## src/rtl/dec7seg_scan.sv

```systemverilog
// Time-multiplexed 7-segment driver: captures a packed digit word, scans DIGITS
// anodes from one shared segment bus, with blanking, leading-zero suppression and polarity select.
module dec7seg_scan #(
    parameter int DIGITS     = 4,
    parameter int SCAN_DIV   = 1000,
    parameter int HEX        = 0,
    parameter int ACTIVE_LOW = 0
) (
    input  logic                  clk,
    input  logic                  RST_L,
    input  logic [4*DIGITS-1:0]   codes,
    input  logic [DIGITS-1:0]     dps,
    input  logic                  load,
    input  logic                  BL_L,
    input  logic                  LZ_L,
    output logic [0:6]            seg,
    output logic                  dp,
    output logic [DIGITS-1:0]     an,
    output logic                  frame
);

    localparam int CNT_W = (SCAN_DIV > 1) ? $clog2(SCAN_DIV) : 1;
    localparam int IDX_W = (DIGITS > 1) ? $clog2(DIGITS) : 1;
    localparam logic [CNT_W-1:0] CNT_LAST = CNT_W'(SCAN_DIV - 1);
    localparam logic [IDX_W-1:0] IDX_LAST = IDX_W'(DIGITS - 1);
    localparam logic             POL      = (ACTIVE_LOW != 0);

    logic [CNT_W-1:0]    cnt_q,   cnt_d;
    logic [IDX_W-1:0]    idx_q,   idx_d;
    logic [4*DIGITS-1:0] codes_q, codes_d;
    logic [DIGITS-1:0]   dps_q,   dps_d;
    logic [0:6]          seg_q,   seg_d;
    logic                dp_q,    dp_d;
    logic [DIGITS-1:0]   an_q,    an_d;
    logic                frame_q, frame_d;

    logic                wrap;
    logic [3:0]          cur_code;
    logic                cur_dp;
    logic                cur_supp;
    logic [DIGITS-1:0]   lz_mask;
    logic [DIGITS-1:0]   an_l;
    logic [0:6]          seg_l;
    logic                dp_l;
    logic                lead;

    function automatic logic [0:6] decode(input logic [3:0] c);
        logic [0:6] s;
        case (c)
            4'h0: s = 7'b1111110;
            4'h1: s = 7'b0110000;
            4'h2: s = 7'b1101101;
            4'h3: s = 7'b1111001;
            4'h4: s = 7'b0110011;
            4'h5: s = 7'b1011011;
            4'h6: s = 7'b1011111;
            4'h7: s = 7'b1110000;
            4'h8: s = 7'b1111111;
            4'h9: s = 7'b1110011;
            4'hA: s = 7'b1110111;
            4'hB: s = 7'b0011111;
            4'hC: s = 7'b1001110;
            4'hD: s = 7'b0111101;
            4'hE: s = 7'b1001111;
            default: s = 7'b1000111;
        endcase
        if (HEX == 0 && c > 4'h9) begin
            s = 7'b0000000;
        end
        return s;
    endfunction

    // Scan timing and shadow capture
    always_comb begin
        wrap    = (cnt_q == CNT_LAST);
        cnt_d   = wrap ? '0 : cnt_q + 1'b1;
        idx_d   = idx_q;
        if (wrap) begin
            idx_d = (idx_q == IDX_LAST) ? '0 : idx_q + 1'b1;
        end
        frame_d = wrap && (idx_q == IDX_LAST);
        codes_d = load ? codes : codes_q;
        dps_d   = load ? dps : dps_q;
    end

    // A digit is suppressible when it and every more-significant digit are zero
    always_comb begin
        lead    = 1'b1;
        lz_mask = '0;
        for (int i = DIGITS - 1; i >= 1; i--) begin
            lead       = lead && (codes_q[4*i +: 4] == 4'h0);
            lz_mask[i] = lead;
        end
    end

    always_comb begin
        cur_code = 4'h0;
        cur_dp   = 1'b0;
        cur_supp = 1'b0;
        an_l     = '0;
        for (int i = 0; i < DIGITS; i++) begin
            if (idx_q == IDX_W'(i)) begin
                cur_code = codes_q[4*i +: 4];
                cur_dp   = dps_q[i];
                cur_supp = lz_mask[i];
                an_l[i]  = 1'b1;
            end
        end
    end

    // Output decode; blanking overrides everything, polarity applied last
    always_comb begin
        seg_l = decode(cur_code);
        dp_l  = cur_dp;
        if (!LZ_L && cur_supp) begin
            seg_l = 7'b0000000;
        end
        if (!BL_L) begin
            seg_l = 7'b0000000;
            dp_l  = 1'b0;
        end
        seg_d = seg_l ^ {7{POL}};
        dp_d  = dp_l ^ POL;
        an_d  = (BL_L ? an_l : '0) ^ {DIGITS{POL}};
    end

    always_ff @(posedge clk) begin
        if (!RST_L) begin
            cnt_q   <= '0;
            idx_q   <= '0;
            codes_q <= '0;
            dps_q   <= '0;
            seg_q   <= {7{POL}};
            dp_q    <= POL;
            an_q    <= {DIGITS{POL}};
            frame_q <= 1'b0;
        end else begin
            cnt_q   <= cnt_d;
            idx_q   <= idx_d;
            codes_q <= codes_d;
            dps_q   <= dps_d;
            seg_q   <= seg_d;
            dp_q    <= dp_d;
            an_q    <= an_d;
            frame_q <= frame_d;
        end
    end

    assign seg   = seg_q;
    assign dp    = dp_q;
    assign an    = an_q;
    assign frame = frame_q;

endmodule
```

## config.mk

```make
export PLATFORM = asap7
export DESIGN_NAME = dec7seg_scan
export DESIGN_NICKNAME = d
export VERILOG_FILES = /design/src/rtl/dec7seg_scan.sv
export SDC_FILE = /design/constraint.sdc
export NUM_CORES = 1
export LEC_CHECK = 0
export BUFFER_PORTS_ARGS = -buffer_cell BUFx2_ASAP7_75t_R
export CORE_MARGIN = 0.5
export CORE_UTILIZATION = 50
export CORNER = TC
export DETAILED_ROUTE_END_ITERATION = 16
export HOLD_SLACK_MARGIN = 10.0
export PLACE_DENSITY = 0.75
export SYNTH_ARGS = -nofsm -noshare
export SYNTH_HDL_FRONTEND = slang
export SYNTH_SLANG_ARGS = --single-unit
```

## constraint.sdc

```tcl
# times in ps, capacitances in fF
create_clock -name clk -period 329 [get_ports clk]
set_input_delay 49.35 -clock clk [delete_from_list [all_inputs] [get_ports clk]]
set_output_delay 49.35 -clock clk [all_outputs]
set_load 0.5 [all_outputs]
```

## asap7_excerpts/config.mk

```make
# From asap7/config.mk (excerpt)
# The design's config.mk overrides what is set with ?=.
export DONT_USE_CELLS          = *x1p*_ASAP7* *xp*_ASAP7*
export DONT_USE_CELLS          += SDF* ICG*
export MIN_ROUTING_LAYER       ?= M2
export MIN_CLK_ROUTING_LAYER   ?= M4
export MAX_ROUTING_LAYER       ?= M7
```

## asap7_excerpts/tech.lef

```lef
# From asap7/lef/asap7_tech_1x_201209.lef (excerpt)
LAYER M2
  TYPE ROUTING ;
  DIRECTION HORIZONTAL ;
  WIDTH 0.018 ;
  PITCH 0.045 0.036 ;
END M2
LAYER M3
  TYPE ROUTING ;
  DIRECTION VERTICAL ;
  PITCH 0.036 ;
  WIDTH 0.018 ;
END M3
LAYER M4
  TYPE ROUTING ;
  DIRECTION HORIZONTAL ;
  PITCH 0.048 ;
  WIDTH 0.024 ;
END M4
LAYER M5
  TYPE ROUTING ;
  DIRECTION VERTICAL ;
  PITCH 0.048 ;
  WIDTH 0.024 ;
END M5
LAYER M6
  TYPE ROUTING ;
  DIRECTION HORIZONTAL ;
  PITCH 0.064 ;
  WIDTH 0.032 ;
END M6
LAYER M7
  TYPE ROUTING ;
  DIRECTION VERTICAL ;
  PITCH 0.064 ;
  WIDTH 0.032 ;
  TYPE ROUTING ;
  DIRECTION VERTICAL ;
END M7
# From asap7/lef/asap7sc7p5t_28_R_1x_220121a.lef (excerpt)
SITE asap7sc7p5t
  CLASS CORE ;
  SIZE 0.054 BY 0.270 ;
END asap7sc7p5t
```

## asap7_excerpts/setRC.tcl

```tcl
# From asap7/setRC.tcl (excerpt)
# kohm/um and fF/um, for estimates until the routed wires are extracted.
set_layer_rc -layer M2 -resistance 4.62311E-02 -capacitance 1.84542E-01
set_layer_rc -layer M3 -resistance 3.63251E-02 -capacitance 1.53955E-01
set_layer_rc -layer M4 -resistance 2.03083E-02 -capacitance 1.89434E-01
set_layer_rc -layer M5 -resistance 1.93005E-02 -capacitance 1.71593E-01
set_layer_rc -layer M6 -resistance 1.18619E-02 -capacitance 1.76146E-01
set_layer_rc -layer M7 -resistance 1.25311E-02 -capacitance 1.47030E-01
set_wire_rc -signal -resistance 3.23151E-02 -capacitance 1.73323E-01
set_wire_rc -clock -resistance 5.13971E-02 -capacitance 1.44549E-01
```

## asap7_excerpts/cells.lib

```liberty
/* Excerpt of the cell library that the flow read, with its values unchanged. It holds, for a
   selection of cell families, the type with the most instances after synthesis of run 1. Some cells
   of the worst setup path after synthesis of run 1 are included. Delay tables are given for some
   arcs of that path. All files have the units and conditions of the first. Other cells, attributes
   and tables are omitted. */
/* asap7/lib/NLDM/asap7sc7p5t_INVBUF_RVT_TT_nldm_220122.lib.gz */
library (asap7sc7p5t_INVBUF_RVT_TT_nldm_211120) {
  delay_model : table_lookup;
  capacitive_load_unit (1,ff);
  leakage_power_unit : "1pW";
  time_unit : "1ps";
  voltage_unit : "1V";
  nom_temperature : 25;
  nom_voltage : 0.7;
  operating_conditions (PVT_0P7V_25C) {
    process : 1;
    temperature : 25;
    voltage : 0.7;
  }
  cell (INVx1_ASAP7_75t_R) {
    area : 0.04374;
    leakage_power () {
      value : 51.1588;
    }
    pin (Y) {
      direction : output;
      function : "!A";
    }
    pin (A) {
      direction : input;
      capacitance : 0.619928;
    }
  }
}
/* asap7/lib/NLDM/asap7sc7p5t_OA_RVT_TT_nldm_211120.lib.gz */
library (asap7sc7p5t_OA_RVT_TT_nldm_211120) {
  cell (OA211x2_ASAP7_75t_R) {
    area : 0.11664;
    leakage_power () {
      value : 158.446;
    }
    pin (Y) {
      direction : output;
      function : "(A1 * B * C) + (A2 * B * C)";
    }
    pin (A1) {
      direction : input;
      capacitance : 0.488092;
    }
    pin (A2) {
      direction : input;
      capacitance : 0.516908;
    }
    pin (B) {
      direction : input;
      capacitance : 0.393812;
    }
    pin (C) {
      direction : input;
      capacitance : 0.404454;
    }
  }
}
/* asap7/lib/NLDM/asap7sc7p5t_SEQ_RVT_TT_nldm_220123.lib */
library (asap7sc7p5t_SEQ_RVT_TT_nldm_220123) {
  lu_table_template (delay_template_7x7) {
    variable_1 : input_net_transition;
    variable_2 : total_output_net_capacitance;
  }
  cell (DFFHQNx1_ASAP7_75t_R) {
    area : 0.2916;
    leakage_power () {
      value : 229.737;
    }
    pin (QN) {
      direction : output;
      function : "IQN";
      timing () {
        related_pin : "CLK";
        timing_sense : non_unate;
        timing_type : rising_edge;
        cell_fall (delay_template_7x7) {
          index_1 ("5, 10, 20, 40, 80, 160, 320");
          index_2 ("0.72, 1.44, 2.88, 5.76, 11.52, 23.04, 46.08");
          values ( \
            "45.3965, 50.6291, 58.9449, 71.3712, 92.0028, 130.155, 205.035", \
            "47.1353, 52.3665, 60.6831, 73.1098, 93.7363, 131.906, 206.78", \
            "50.4067, 55.6394, 63.9543, 76.3841, 97.0178, 135.181, 210.049", \
            "56.0443, 61.2689, 69.5821, 82.014, 102.663, 140.816, 215.688", \
            "63.7522, 69.0054, 77.3232, 89.7627, 110.403, 148.556, 223.446", \
            "74.2208, 79.4393, 87.7537, 100.194, 120.85, 159.017, 233.905", \
            "88.24, 93.4425, 101.744, 114.199, 134.848, 173.039, 247.907" \
          );
        }
      }
    }
    pin (CLK) {
      direction : input;
      capacitance : 0.474736;
    }
    pin (D) {
      direction : input;
      capacitance : 0.558822;
    }
    ff (IQN,IQNN) {
      clocked_on : "CLK";
      next_state : "!D";
    }
  }
}
/* asap7/lib/NLDM/asap7sc7p5t_SIMPLE_RVT_TT_nldm_211120.lib.gz */
library (asap7sc7p5t_SIMPLE_RVT_TT_nldm_211120) {
  lu_table_template (delay_template_7x7_x1) {
    variable_1 : input_net_transition;
    variable_2 : total_output_net_capacitance;
  }
  cell (AND2x2_ASAP7_75t_R) {
    area : 0.08748;
    pin (Y) {
      direction : output;
      function : "(A * B)";
      timing () {
        related_pin : "B";
        timing_sense : positive_unate;
        timing_type : combinational;
        cell_rise (delay_template_7x7_x1) {
          index_1 ("5, 10, 20, 40, 80, 160, 320");
          index_2 ("1.44, 2.88, 5.76, 11.52, 23.04, 46.08, 92.16");
          values ( \
            "19.3874, 22.9997, 29.2926, 41.028, 63.9819, 109.645, 200.823", \
            "21.042, 24.6474, 30.9179, 42.684, 65.5665, 111.298, 202.421", \
            "24.0901, 27.6689, 33.958, 45.7099, 68.6626, 114.338, 205.529", \
            "29.1856, 32.8519, 39.2134, 50.9233, 73.883, 119.549, 210.757", \
            "35.9253, 39.6315, 46.0417, 57.8838, 80.9535, 126.654, 217.862", \
            "44.7857, 48.6958, 55.1477, 66.9493, 90.0904, 136.087, 227.247", \
            "55.5272, 59.9823, 66.7524, 78.5316, 101.355, 147.208, 238.648" \
          );
        }
      }
    }
    pin (A) {
      direction : input;
      capacitance : 0.483326;
    }
    pin (B) {
      direction : input;
      capacitance : 0.526322;
    }
  }
  cell (NAND2x1_ASAP7_75t_R) {
    area : 0.08748;
    leakage_power () {
      value : 91.2355;
    }
    pin (Y) {
      direction : output;
      function : "(!A) + (!B)";
    }
    pin (A) {
      direction : input;
      capacitance : 0.990183;
    }
    pin (B) {
      direction : input;
      capacitance : 0.990331;
    }
  }
  cell (OR4x1_ASAP7_75t_R) {
    area : 0.10206;
    pin (Y) {
      direction : output;
      function : "(A) + (B) + (C) + (D)";
      timing () {
        related_pin : "D";
        timing_sense : positive_unate;
        timing_type : combinational;
        cell_fall (delay_template_7x7_x1) {
          index_1 ("5, 10, 20, 40, 80, 160, 320");
          index_2 ("0.72, 1.44, 2.88, 5.76, 11.52, 23.04, 46.08");
          values ( \
            "36.674, 40.7448, 47.3437, 58.3922, 78.1093, 115.792, 190.54", \
            "37.6846, 41.7428, 48.3407, 59.393, 79.099, 116.809, 191.546", \
            "39.549, 43.6281, 50.2253, 61.2706, 80.98, 118.685, 193.412", \
            "42.9612, 47.0284, 53.5922, 64.6341, 84.3385, 122.039, 196.768", \
            "47.8582, 52.0525, 58.8766, 70.0989, 89.9795, 127.712, 202.461", \
            "54.7942, 59.236, 66.3184, 77.8726, 98.0583, 136.125, 210.858", \
            "65.7483, 70.5089, 78.165, 90.1969, 110.737, 148.931, 224.166" \
          );
        }
      }
    }
    pin (A) {
      direction : input;
      capacitance : 0.596175;
    }
    pin (B) {
      direction : input;
      capacitance : 0.551855;
    }
    pin (C) {
      direction : input;
      capacitance : 0.547777;
    }
    pin (D) {
      direction : input;
      capacitance : 0.567232;
    }
  }
}
```

# Cells and area after synthesis of run 1, for the excerpt's cell types
# lib_cell n total_area_um2
set synth_cells_by_type {}
lappend synth_cells_by_type {DFFHQNx1 45 13.122}
lappend synth_cells_by_type {NAND2x1 35 3.062}
lappend synth_cells_by_type {OA211x2 31 3.616}
lappend synth_cells_by_type {INVx1 28 1.225}
lappend synth_cells_by_type {OR4x1 6 0.612}
lappend synth_cells_by_type {AND2x2 6 0.525}
lappend synth_cells_by_type {{other types (20)} 77 8.004}
lappend synth_cells_by_type {total 228 30.166}

# Slew, load and delay along the worst setup path after synthesis of run 1
# Ideal clock, no wire load.
dict set report synth_launch {
  path_type {register -> register}
  launch_clock_arrival_ps 0.0
}
# lib_cell arc edges input_transition_ps load_fF cell_delay_ps
set synth_path_arcs {}
lappend synth_path_arcs {DFFHQNx1 {CLK -> QN} {rise -> fall} 0.0 3.67 60.6}
lappend synth_path_arcs {OR4x1 {A -> Y} {fall -> fall} 40.0 2.60 49.9}
lappend synth_path_arcs {OR3x1 {C -> Y} {fall -> fall} 27.1 3.58 44.5}
lappend synth_path_arcs {OR4x1 {D -> Y} {fall -> fall} 30.8 1.50 45.8}
lappend synth_path_arcs {XOR2x2 {B -> Y} {fall -> rise} 19.9 0.53 35.3}
lappend synth_path_arcs {AND2x2 {B -> Y} {rise -> rise} 8.9 0.56 18.5}
dict set report synth_path_end {
  arrival_time_ps 254.6
  t_required_ps 312.1
  path_slack_ps 57.6
}

==> results of run 1 <==
[cells by family after synthesis]
kind of cell,share of synthesized area
buffers and inverters,0.0933
AND/OR/NAND/NOR,0.249
flip-flops,0.435
XOR/XNOR,0.0213
AO/OA/AOI/OAI,0.201
[state kept, by name, summed over array words and instances, names as in the netlist]
signal   flops
codes_q     16
seg          7
idx_q        2
an           4
dp           1
frame        1
dps_q        4
cnt_q       10
[layout by cell type (no fill, tap or decap), types with 2 or more instances in the layout]
master    Yosys  final
BUFx3         1      4
OR3x1         5      5
XOR2x2        3      3
AO21x1        4      4
OA21x2        4      4
AND3x1       13     13
NOR2x1        5      5
AND2x2        6      6
AND4x1        7      7
OAI21x1       4      4
OR2x2         5      5
OA211x2      31     31
DFFHQNx1     45     45
AOI21x1       4      4
NAND2x1      35     35
INVx1        28     28
OR4x1         6      6
OAI22x1       2      2
BUFx2        11     44
[metal layers]
metal | routed length [um] | vias to the layer above
M5 | 11 | 0
M1 | - | 839
M2 | 186 | 969
M3 | 185 | 85
M7 | 0 | -
M4 | 30 | 18
M6 | 0 | 0
[layout make-up]
class                      count  area share
clock buffer                   6      0.0129
clock inverter                 2     0.00515
inverter                      28      0.0361
multi-input combinational    139       0.419
sequential                    45       0.387
tap                           56      0.0481
timing repair buffer          42      0.0919
[path summary, 6_finish.rpt]
check	from	end	slack, ps	depth (start not counted)
worst min register to register	cnt_q[8]	cnt_q[8]	69	2
worst min-delay path	dps[2]	dps_q[2]	17	2
worst max register to register	cnt_q[0]	cnt_q[9]	45	5
worst max-delay path	cnt_q[0]	cnt_q[9]	45	5
[power by group]
| group | switching (uW) | total [uW] | leakage [uW] | internal [uW] |
|---|---|---|---|---|
| sequential | 6.36 | 175 | 0.0101 | 169 |
| combinational | 18.3 | 41.9 | 0.0174 | 23.6 |
| clock | 53.5 | 75.3 | 0.000614 | 21.8 |
| total | 78.1 | 292 | 0.0281 | 214 |
[critical path: cells and delay by family (launching register included)]
family	cells	cell delay (ps)
xor+xnor	1	36
flops	1	76
simple gates	4	165
[through the flow]
| step | cell area [um2] | worst slack (ps) |
|---|---|---|
| CTS | 33.9 | 46.4 |
| global route | 33.9 | 40.2 |
| detailed placement | 33.3 | 49.0 |
| finish | 33.9 | 45.2 |
| floorplan | 30.2 | 57.6 |
| global placement | 33.3 | 52.1 |
[timing repair]
item / CTS / global route
hold endpoints to repair: 1 / 0
setup buffers: 0 / 0
resized for setup: 0 / 0
hold buffers: 1 / 0
==> out/metrics.yaml, run 1 <==
htree_levels: 2
busiest_layer: "M2"
pin_count: 38
antenna_left: 0
tightest_slew_ps: 110
initial_core_util: 0.517
holdCritPathClass: "input pin to flop"
yosysTopAreaCell: "DFFHQNx1"
slew_headroom: 0.655
ys_seq_area_frac: 0.435
p_per_area_mw_per_mm2: 8610
startpoint_type: "flop"
drt_pre_antenna_iters: 4
vias: 1911
drc: 0
power_uw: 292
syn_area_per_cell_um2: 0.132
multiInputGateArea_um2: 14.2
die_h_um: 8.77
status: "completed"
synth_top_area_frac: 0.435
cap_violations: 0
final-setup-viol-count: 0
path_class: "flop to flop"
holdWs_ps: 16.9
num-fill-cells: 339
peakVddDrop_mv: 1.72
die-area_um2: 76.9
cp.required_ps: 379
synth.most_common_cell: "DFFHQNx1"
slowest_delay_ps: 76
use_m4: 0.0349
routed_wl_um: 412
synth_cell_type_count: 26
area_growth_pct: 12.5
synth.top_cells.by_area: "DFFHQNx1 43%, OA211x2 12%, NAND2x1 10%"
cts.reportedPaths.clkPinSlew_ps: 43
grt_overflow_total: 0
gr-usage-m3: 0.127
ys_ff_latch: 45
drive_gt1_frac: 0.385
slew_violations: 0
vias_per_cell: 6.01
insertion_delay_ps: 56
p_leak_uw: 0.0281
cts_num_sinks: 45
fmax_ghz: 3.52
crit_path_max_fanout: 5
synth_common_cells: "45 x DFFHQNx1, 35 x NAND2x1, 31 x OA211x2"
clockBufferDepth: 2
diodes: 0
fin_nets: 286
dp_hpwl_um: 314
die_w_um: 8.77
ys_warn_count: 1
final_util: 0.581
cts_tree: "built"
place.gp.congestion: 0.533
setup-tns-final_ps: 0
coreArea_um2: 58.4
cts.root.buffer_cell: "BUFx2"
first_iter_violations: 41
wl_per_cell_um: 1.30
grt_pass1_vias: 1794
critPathArrivalTime_ps: 334
dp_cells: 309
use_m2: 0.170
cts_buffers: 5
path_common_cell: "OR4x1"
synth_ff_type: "DFFHQNx1"
grt_use_total: 0.0722
rows: 28
grt_max_degree: 41
syn_inst: 228
seqCellArea_um2: 13.1
layout.cells.non_filler: 318
synthesis.area_um2: 30.2
rsz0062_at_grt: "no"
finalClockSkew_ps: 5.37
numPortBuffers: 37
synthArstFlopShare: 0
fin_crit_ps: 284
worst_path_max_delay_cell: "DFFHQNx1"
hold_viol_final: 0
grt_pass1_wl_um: 725
synth_nets: 253
end_kind: "flop"
crit_chain: "OR4x1 -> OR3x1 -> OR4x1 -> XOR2x2 -> AND2x2"
fin_crit_sh: 0.863
No activity file was read; power rests on OpenSTA's default activity.
==> inputs of run 2 (changes only) <==
--- a/config.mk
+++ b/config.mk
@@ -6,7 +6,6 @@
 export NUM_CORES = 1
 export LEC_CHECK = 0
 export BUFFER_PORTS_ARGS = -buffer_cell BUFx2_ASAP7_75t_R
-export CORE_MARGIN = 0.5
 export CORE_UTILIZATION = 50
 export CORNER = TC
 export DETAILED_ROUTE_END_ITERATION = 16
==> run 2 against run 1 <==
Worst setup slack improved by 1.7 ps; global-route usage decreased by 1.3 points; final cell count stayed put; clock skew up 0.25 ps; sequential power is essentially flat; largest cell class unchanged; cell area did not move; first-iteration DRC count increased by 4.9%; wire length increased by 5.3%; critical path depth unchanged; via count is 1.0% higher; register-to-register slack better by 2 ps; critical path type unchanged; power up 0.11%.
==> out/metrics.yaml, run 2 (same netlist as run 1, synthesis figures left out) <==
status: "completed"  # unchanged
first_iter_violations: 43  # was 41
grt_pass1_wl_um: 740  # was 725 um
busiest_layer: "M2"  # unchanged
cts_resized: 0  # unchanged
seqCellArea_um2: 13.1  # unchanged
hold_depth: 2  # unchanged
routed_wl_um: 434  # was 412 um
cts.reportedPaths.clkPinSlew_ps: 43  # about the same
slew_headroom: 0.660  # was 0.655
fin_crit_ps: 282  # was 284 ps
holdWs_ps: 16.4  # was 16.9 ps
die_h_um: 9.77  # was 8.77 um
p_leak_uw: 0.0281  # unchanged
setup-tns-final_ps: 0  # unchanged
path_class: "flop to flop"  # unchanged
peakVddDrop_mv: 2.01  # was 1.72 mV
final_cell_mix: "45 x DFFHQNx1, 44 x BUFx2, 35 x NAND2x1"  # unchanged
rows: 28  # unchanged
drc: 0  # unchanged
cts_num_sinks: 45  # unchanged
final-setup-viol-count: 0  # unchanged
tightest_slew_ps: 109  # was 110 ps
insertion_delay_ps: 57  # was 56 ps
largest-register: "codes_q"  # unchanged
coreArea_um2: 58.4  # unchanged
seq_power_share: 0.598  # was 0.599
crit_path_max_fanout: 5  # unchanged
final_common_cell: "DFFHQNx1"  # unchanged
vias_per_cell: 6.07  # was 6.01
slew_violations: 0  # unchanged
die-area_um2: 95.4  # was 76.9 um2
pre_cts_ws_ps: 48.5  # was 49.0 ps
end_kind: "flop"  # unchanged
reg2reg_slack_ps: 47  # was 45 ps
cts_buffers: 5  # unchanged
holdCritPathClass: "input pin to flop"  # unchanged
die_w_um: 9.77  # was 8.77 um
antenna_left: 0  # unchanged
reg2reg_from: "cnt_q[0]"  # unchanged
cts.root.buffer_cell: "BUFx2"  # unchanged
power.switching_uw: 78.4  # was 78.1 uW
layout.cells.non_filler: 318  # unchanged
fmax_ghz: 3.54  # was 3.52 GHz
p_per_area_mw_per_mm2: 8620  # was 8610 mW/mm2
grt_max_degree: 41  # unchanged
clockPowerShare: 0.258  # about the same
internal_power_uw: 214  # about the same
htree_levels: 2  # unchanged
largest_reg_flops: 16  # unchanged
critPathArrivalTime_ps: 332  # was 334 ps
hold_end: "dps_q[0]"  # was dps_q[2]
cts_tree: "built"  # unchanged
multiInputGateArea_um2: 14.2  # unchanged
combinationalPowerShare: 0.143  # about the same
clockBufferDepth: 2  # unchanged
drt_pre_antenna_iters: 2  # was 4
worstRegToRegCells: 5  # unchanged
grt_pass1_vias: 1795  # was 1794
hold_viol_final: 0  # unchanged
startpoint_type: "flop"  # unchanged
setup_slack_ps: 46.9  # was 45.2 ps
rsz0062_at_grt: "no"  # unchanged
gr-usage-m3: 0.105  # was 0.127
use_m4: 0.0346  # was 0.0349
postCtsHoldBufs: 1  # unchanged
power_uw: 292  # about the same
fin_crit_sh: 0.857  # was 0.863
area_growth_pct: 12.5  # unchanged
finalClockSkew_ps: 5.62  # was 5.37 ps
regToRegEndpoint: "cnt_q[9]"  # unchanged
switching_share: 0.268  # was 0.267
cap_violations: 0  # unchanged
use_m2: 0.131  # was 0.170
grt_overflow_total: 0  # unchanged
wl_per_cell_um: 1.36  # was 1.30 um
place.gp.congestion: 0.536  # was 0.533
diodes: 0  # unchanged
dp_hpwl_um: 334  # was 314 um
grt_use_total: 0.0590  # was 0.0722
num-fill-cells: 310  # was 339
drive_gt1_frac: 0.385  # unchanged
dp_cells: 309  # unchanged
cp.required_ps: 379  # about the same
pin_count: 38  # unchanged
cts_setup_buffers: 0  # unchanged
initial_core_util: 0.517  # unchanged
hp-start: "dps[0]"  # was dps[2]
vias: 1931  # was 1911
numPortBuffers: 37  # unchanged
fin_nets: 286  # unchanged
-- run 2: cell counts in the layout (fill, tap and decap cells not counted) --
No cell type changed its count.
-- run 2: layer usage --
metal  up-vias  wire length (um)
M7           -                 0
M6           0                 0
M5           0                13
M4          19                39
M3          64               195
M2        1009               186
M1         839                 -
-- run 2: power groups by stage --
stage / clock network [uW] / registers (uW) / logic (uW)
after global routing: 81.7 / 176 / 44.3
after floorplan: 0 / 181 / 34.4
after CTS: 77.1 / 175 / 42.2
after detailed placement: 0 / 182 / 41.9
final: 75.6 / 175 / 41.9
after global placement: 0 / 182 / 41.7
-- run 2: worst max path at each step --
stage                   from        to  slack [ps]  cells past startpoint
detailed placement  cnt_q[0]  cnt_q[9]          48                      5
finish              cnt_q[0]  cnt_q[9]          47                      5
CTS                 cnt_q[0]  cnt_q[9]          47                      5
global placement    cnt_q[0]  cnt_q[9]          52                      5
floorplan           cnt_q[0]  cnt_q[9]          58                      5
global route        cnt_q[0]  cnt_q[9]          41                      5
-- run 2: layout make-up --
cell class / instances / share of cell area
clock inverter: 2 / 0.00515
inverter: 28 / 0.0361
timing repair buffer: 42 / 0.0919
sequential: 45 / 0.387
clock buffer: 6 / 0.0129
tap: 56 / 0.0481
multi-input combinational: 139 / 0.419
-- run 2: metrics by stage --
stage	utilization	instance area, um2
6_report	0.581	33.9
5_1_grt	0.581	33.9
4_1_cts	0.581	33.9
3_5_place_dp	0.570	33.3
3_3_place_gp	0.570	33.3
2_1_floorplan	-	30.2
-- run 2: worst max-delay path: stages, from the launching register on --
cell      delay (ps)
DFFHQNx1          75
OR4x1             52
OR3x1             47
OR4x1             47
XOR2x2            36
AND2x2            19
==> inputs of run 3 (changes only) <==
--- a/config.mk
+++ b/config.mk
@@ -10,7 +10,7 @@
 export CORNER = TC
 export DETAILED_ROUTE_END_ITERATION = 16
 export HOLD_SLACK_MARGIN = 10.0
-export PLACE_DENSITY = 0.75
+export PLACE_DENSITY = 0.73
 export SYNTH_ARGS = -nofsm -noshare
 export SYNTH_HDL_FRONTEND = slang
 export SYNTH_SLANG_ARGS = --single-unit
==> constraint.sdc (replaced) <==
# times in ps, capacitances in fF
create_clock -name clk -period 330 [get_ports clk]
set_input_delay 49.5 -clock clk [delete_from_list [all_inputs] [get_ports clk]]
set_output_delay 49.5 -clock clk [all_outputs]
set_load 0.5 [all_outputs]
==> run 3 against run 2 <==
Cell area decreased by 0.26%; critical endpoint unchanged; clock power decreased by 1%; register-to-register slack improved by 2 ps; fmax increased by 0.28%; die area unchanged; global-route usage increased by 0.10 points; sequential share of layout area increased by 0.10 points; non-clock buffer count decreased by 1; final cell count decreased by 0.31%; critical path depth unchanged; power decreased by 0.64%.
==> out/metrics.yaml, run 3 (same netlist as run 1, synthesis figures left out) <==
setup_slack_ps: 48.7  # was 46.9 ps
clockPowerShare: 0.256  # was 0.258
layout.cells.non_filler: 317  # was 318
p_leak_uw: 0.0280  # was 0.0281 uW
largest-register: "codes_q"  # unchanged
crit_path_max_fanout: 5  # unchanged
crit_end: "cnt_q[9]"  # unchanged
grt_use_total: 0.0600  # was 0.0590
final_util: 0.580  # was 0.581
clockBufferDepth: 2  # unchanged
dp_cells: 308  # was 309
cts_num_sinks: 45  # unchanged
die-area_um2: 95.4  # unchanged
postCtsHoldBufs: 1  # unchanged
finalClockSkew_ps: 5.97  # was 5.62 ps
vias: 1870  # was 1931
end_kind: "flop"  # unchanged
pre_cts_ws_ps: 50.2  # was 48.5 ps
cts.reportedPaths.clkPinSlew_ps: 42  # was 43 ps
fin_crit_ps: 281  # was 282 ps
die_h_um: 9.77  # unchanged
vias_per_cell: 5.90  # was 6.07
internal_power_uw: 213  # was 214 uW
drt_pre_antenna_iters: 3  # was 2
critPathArrivalTime_ps: 331  # was 332 ps
startpoint_type: "flop"  # unchanged
slew_headroom: 0.658  # was 0.660
fin_crit_sh: 0.852  # was 0.857
hold_viol_final: 0  # unchanged
drive_gt1_frac: 0.383  # was 0.385
final-setup-viol-count: 0  # unchanged
pin_count: 38  # unchanged
fin_nets: 285  # was 286
cts.root.buffer_cell: "BUFx2"  # unchanged
p_per_area_mw_per_mm2: 8580  # was 8620 mW/mm2
holdCritPathClass: "input pin to flop"  # unchanged
cap_violations: 0  # unchanged
cts_buffers: 5  # unchanged
power.switching_uw: 77.5  # was 78.4 uW
holdWs_ps: 16.4  # about the same
rsz0062_at_grt: "no"  # unchanged
wl_per_cell_um: 1.39  # was 1.36 um
drc: 0  # unchanged
first_iter_violations: 57  # was 43
rows: 28  # unchanged
coreArea_um2: 58.4  # unchanged
cts_resized: 0  # unchanged
dp_hpwl_um: 332  # was 334 um
initial_core_util: 0.517  # unchanged
status: "completed"  # unchanged
numPortBuffers: 37  # unchanged
crit_start: "cnt_q[0]"  # unchanged
worstRegToRegCells: 5  # unchanged
tightest_slew_ps: 109  # about the same
seq_power_share: 0.601  # was 0.598
cp.required_ps: 380  # was 379 ps
final_cell_mix: "45 x DFFHQNx1, 44 x BUFx2, 35 x NAND2x1"  # unchanged
die_w_um: 9.77  # unchanged
reg2reg_slack_ps: 49  # was 47 ps
place.gp.congestion: 0.541  # was 0.536
reg2reg_from: "cnt_q[0]"  # unchanged
switching_share: 0.267  # was 0.268
htree_levels: 2  # unchanged
final_common_cell: "DFFHQNx1"  # unchanged
fmax_ghz: 3.55  # was 3.54 GHz
grt_pass1_wl_um: 751  # was 740 um
grt_overflow_total: 0  # unchanged
cts_setup_buffers: 0  # unchanged
diodes: 0  # unchanged
grt_max_degree: 41  # unchanged
antenna_left: 0  # unchanged
setup-tns-final_ps: 0  # unchanged
routed_wl_um: 441  # was 434 um
area_growth_pct: 12.2  # was 12.5%
path_class: "flop to flop"  # unchanged
grt_pass1_vias: 1790  # was 1795
regToRegEndpoint: "cnt_q[9]"  # unchanged
cts_tree: "built"  # unchanged
slew_violations: 0  # unchanged
insertion_delay_ps: 57  # about the same
combinationalPowerShare: 0.143  # about the same
largest_reg_flops: 16  # unchanged
peakVddDrop_mv: 1.65  # was 2.01 mV
[run 3: cell count changes in the layout (fill, tap and decap cells not counted), sizes merged]
cell  delta
BUF      -1
[run 3: area by class of cell]
type	count	area, um2
sequential	45	13.1
timing repair buffer	41	3.03
fill	322	24.5
inverter	28	1.22
clock buffer	6	0.437
tap	56	1.63
multi-input combinational	139	14.2
clock inverter	2	0.175
[run 3: worst min path at each step]
| stage | startpoint | to | slack, ps | cells after the start |
|---|---|---|---|---|
| global placement | cnt_q[2] | cnt_q[2] | 69 | 2 |
| global route | codes[12] | codes_q[12] | 11 | 2 |
| detailed placement | cnt_q[8] | cnt_q[8] | 69 | 2 |
| floorplan | BL_L | an[3] | 52 | 1 |
| finish | codes[12] | codes_q[12] | 16 | 2 |
| CTS | codes[12] | codes_q[12] | 15 | 2 |
[run 3: metrics by stage]
stage | cell area, um2 | power [uW]
floorplan | 30.2 | 215
detailed placement | 33.2 | 223
global route | 33.9 | 300
CTS | 33.9 | 292
finish | 33.9 | 291
global placement | 33.2 | 223
[run 3: worst max-delay path, cell delays in order (launching register included)]
cell and delay [ps]:
DFFHQNx1 74, OR4x1 52, OR3x1 46, OR4x1 47, XOR2x2 36, AND2x2 19
[run 3: power groups by stage]
stage               registers, uW  clock network, uW  logic (uW)
global route                  175               81.1        43.9
CTS                           175               76.1        41.8
detailed placement            182                  0        41.5
floorplan                     181                  0        34.3
global placement              182                  0        41.3
finish                        175               74.5        41.6
[run 3: per-layer routing]
layer	vias up	share of wire	wire length [um]	track usage
M6	0	0	0	0
M1	837	-	-	-
M7	-	0	0	0
M3	61	0.45	200	0.108
M5	0	0.032	14	0.0237
M2	955	0.43	189	0.131
M4	17	0.082	36	0.0321
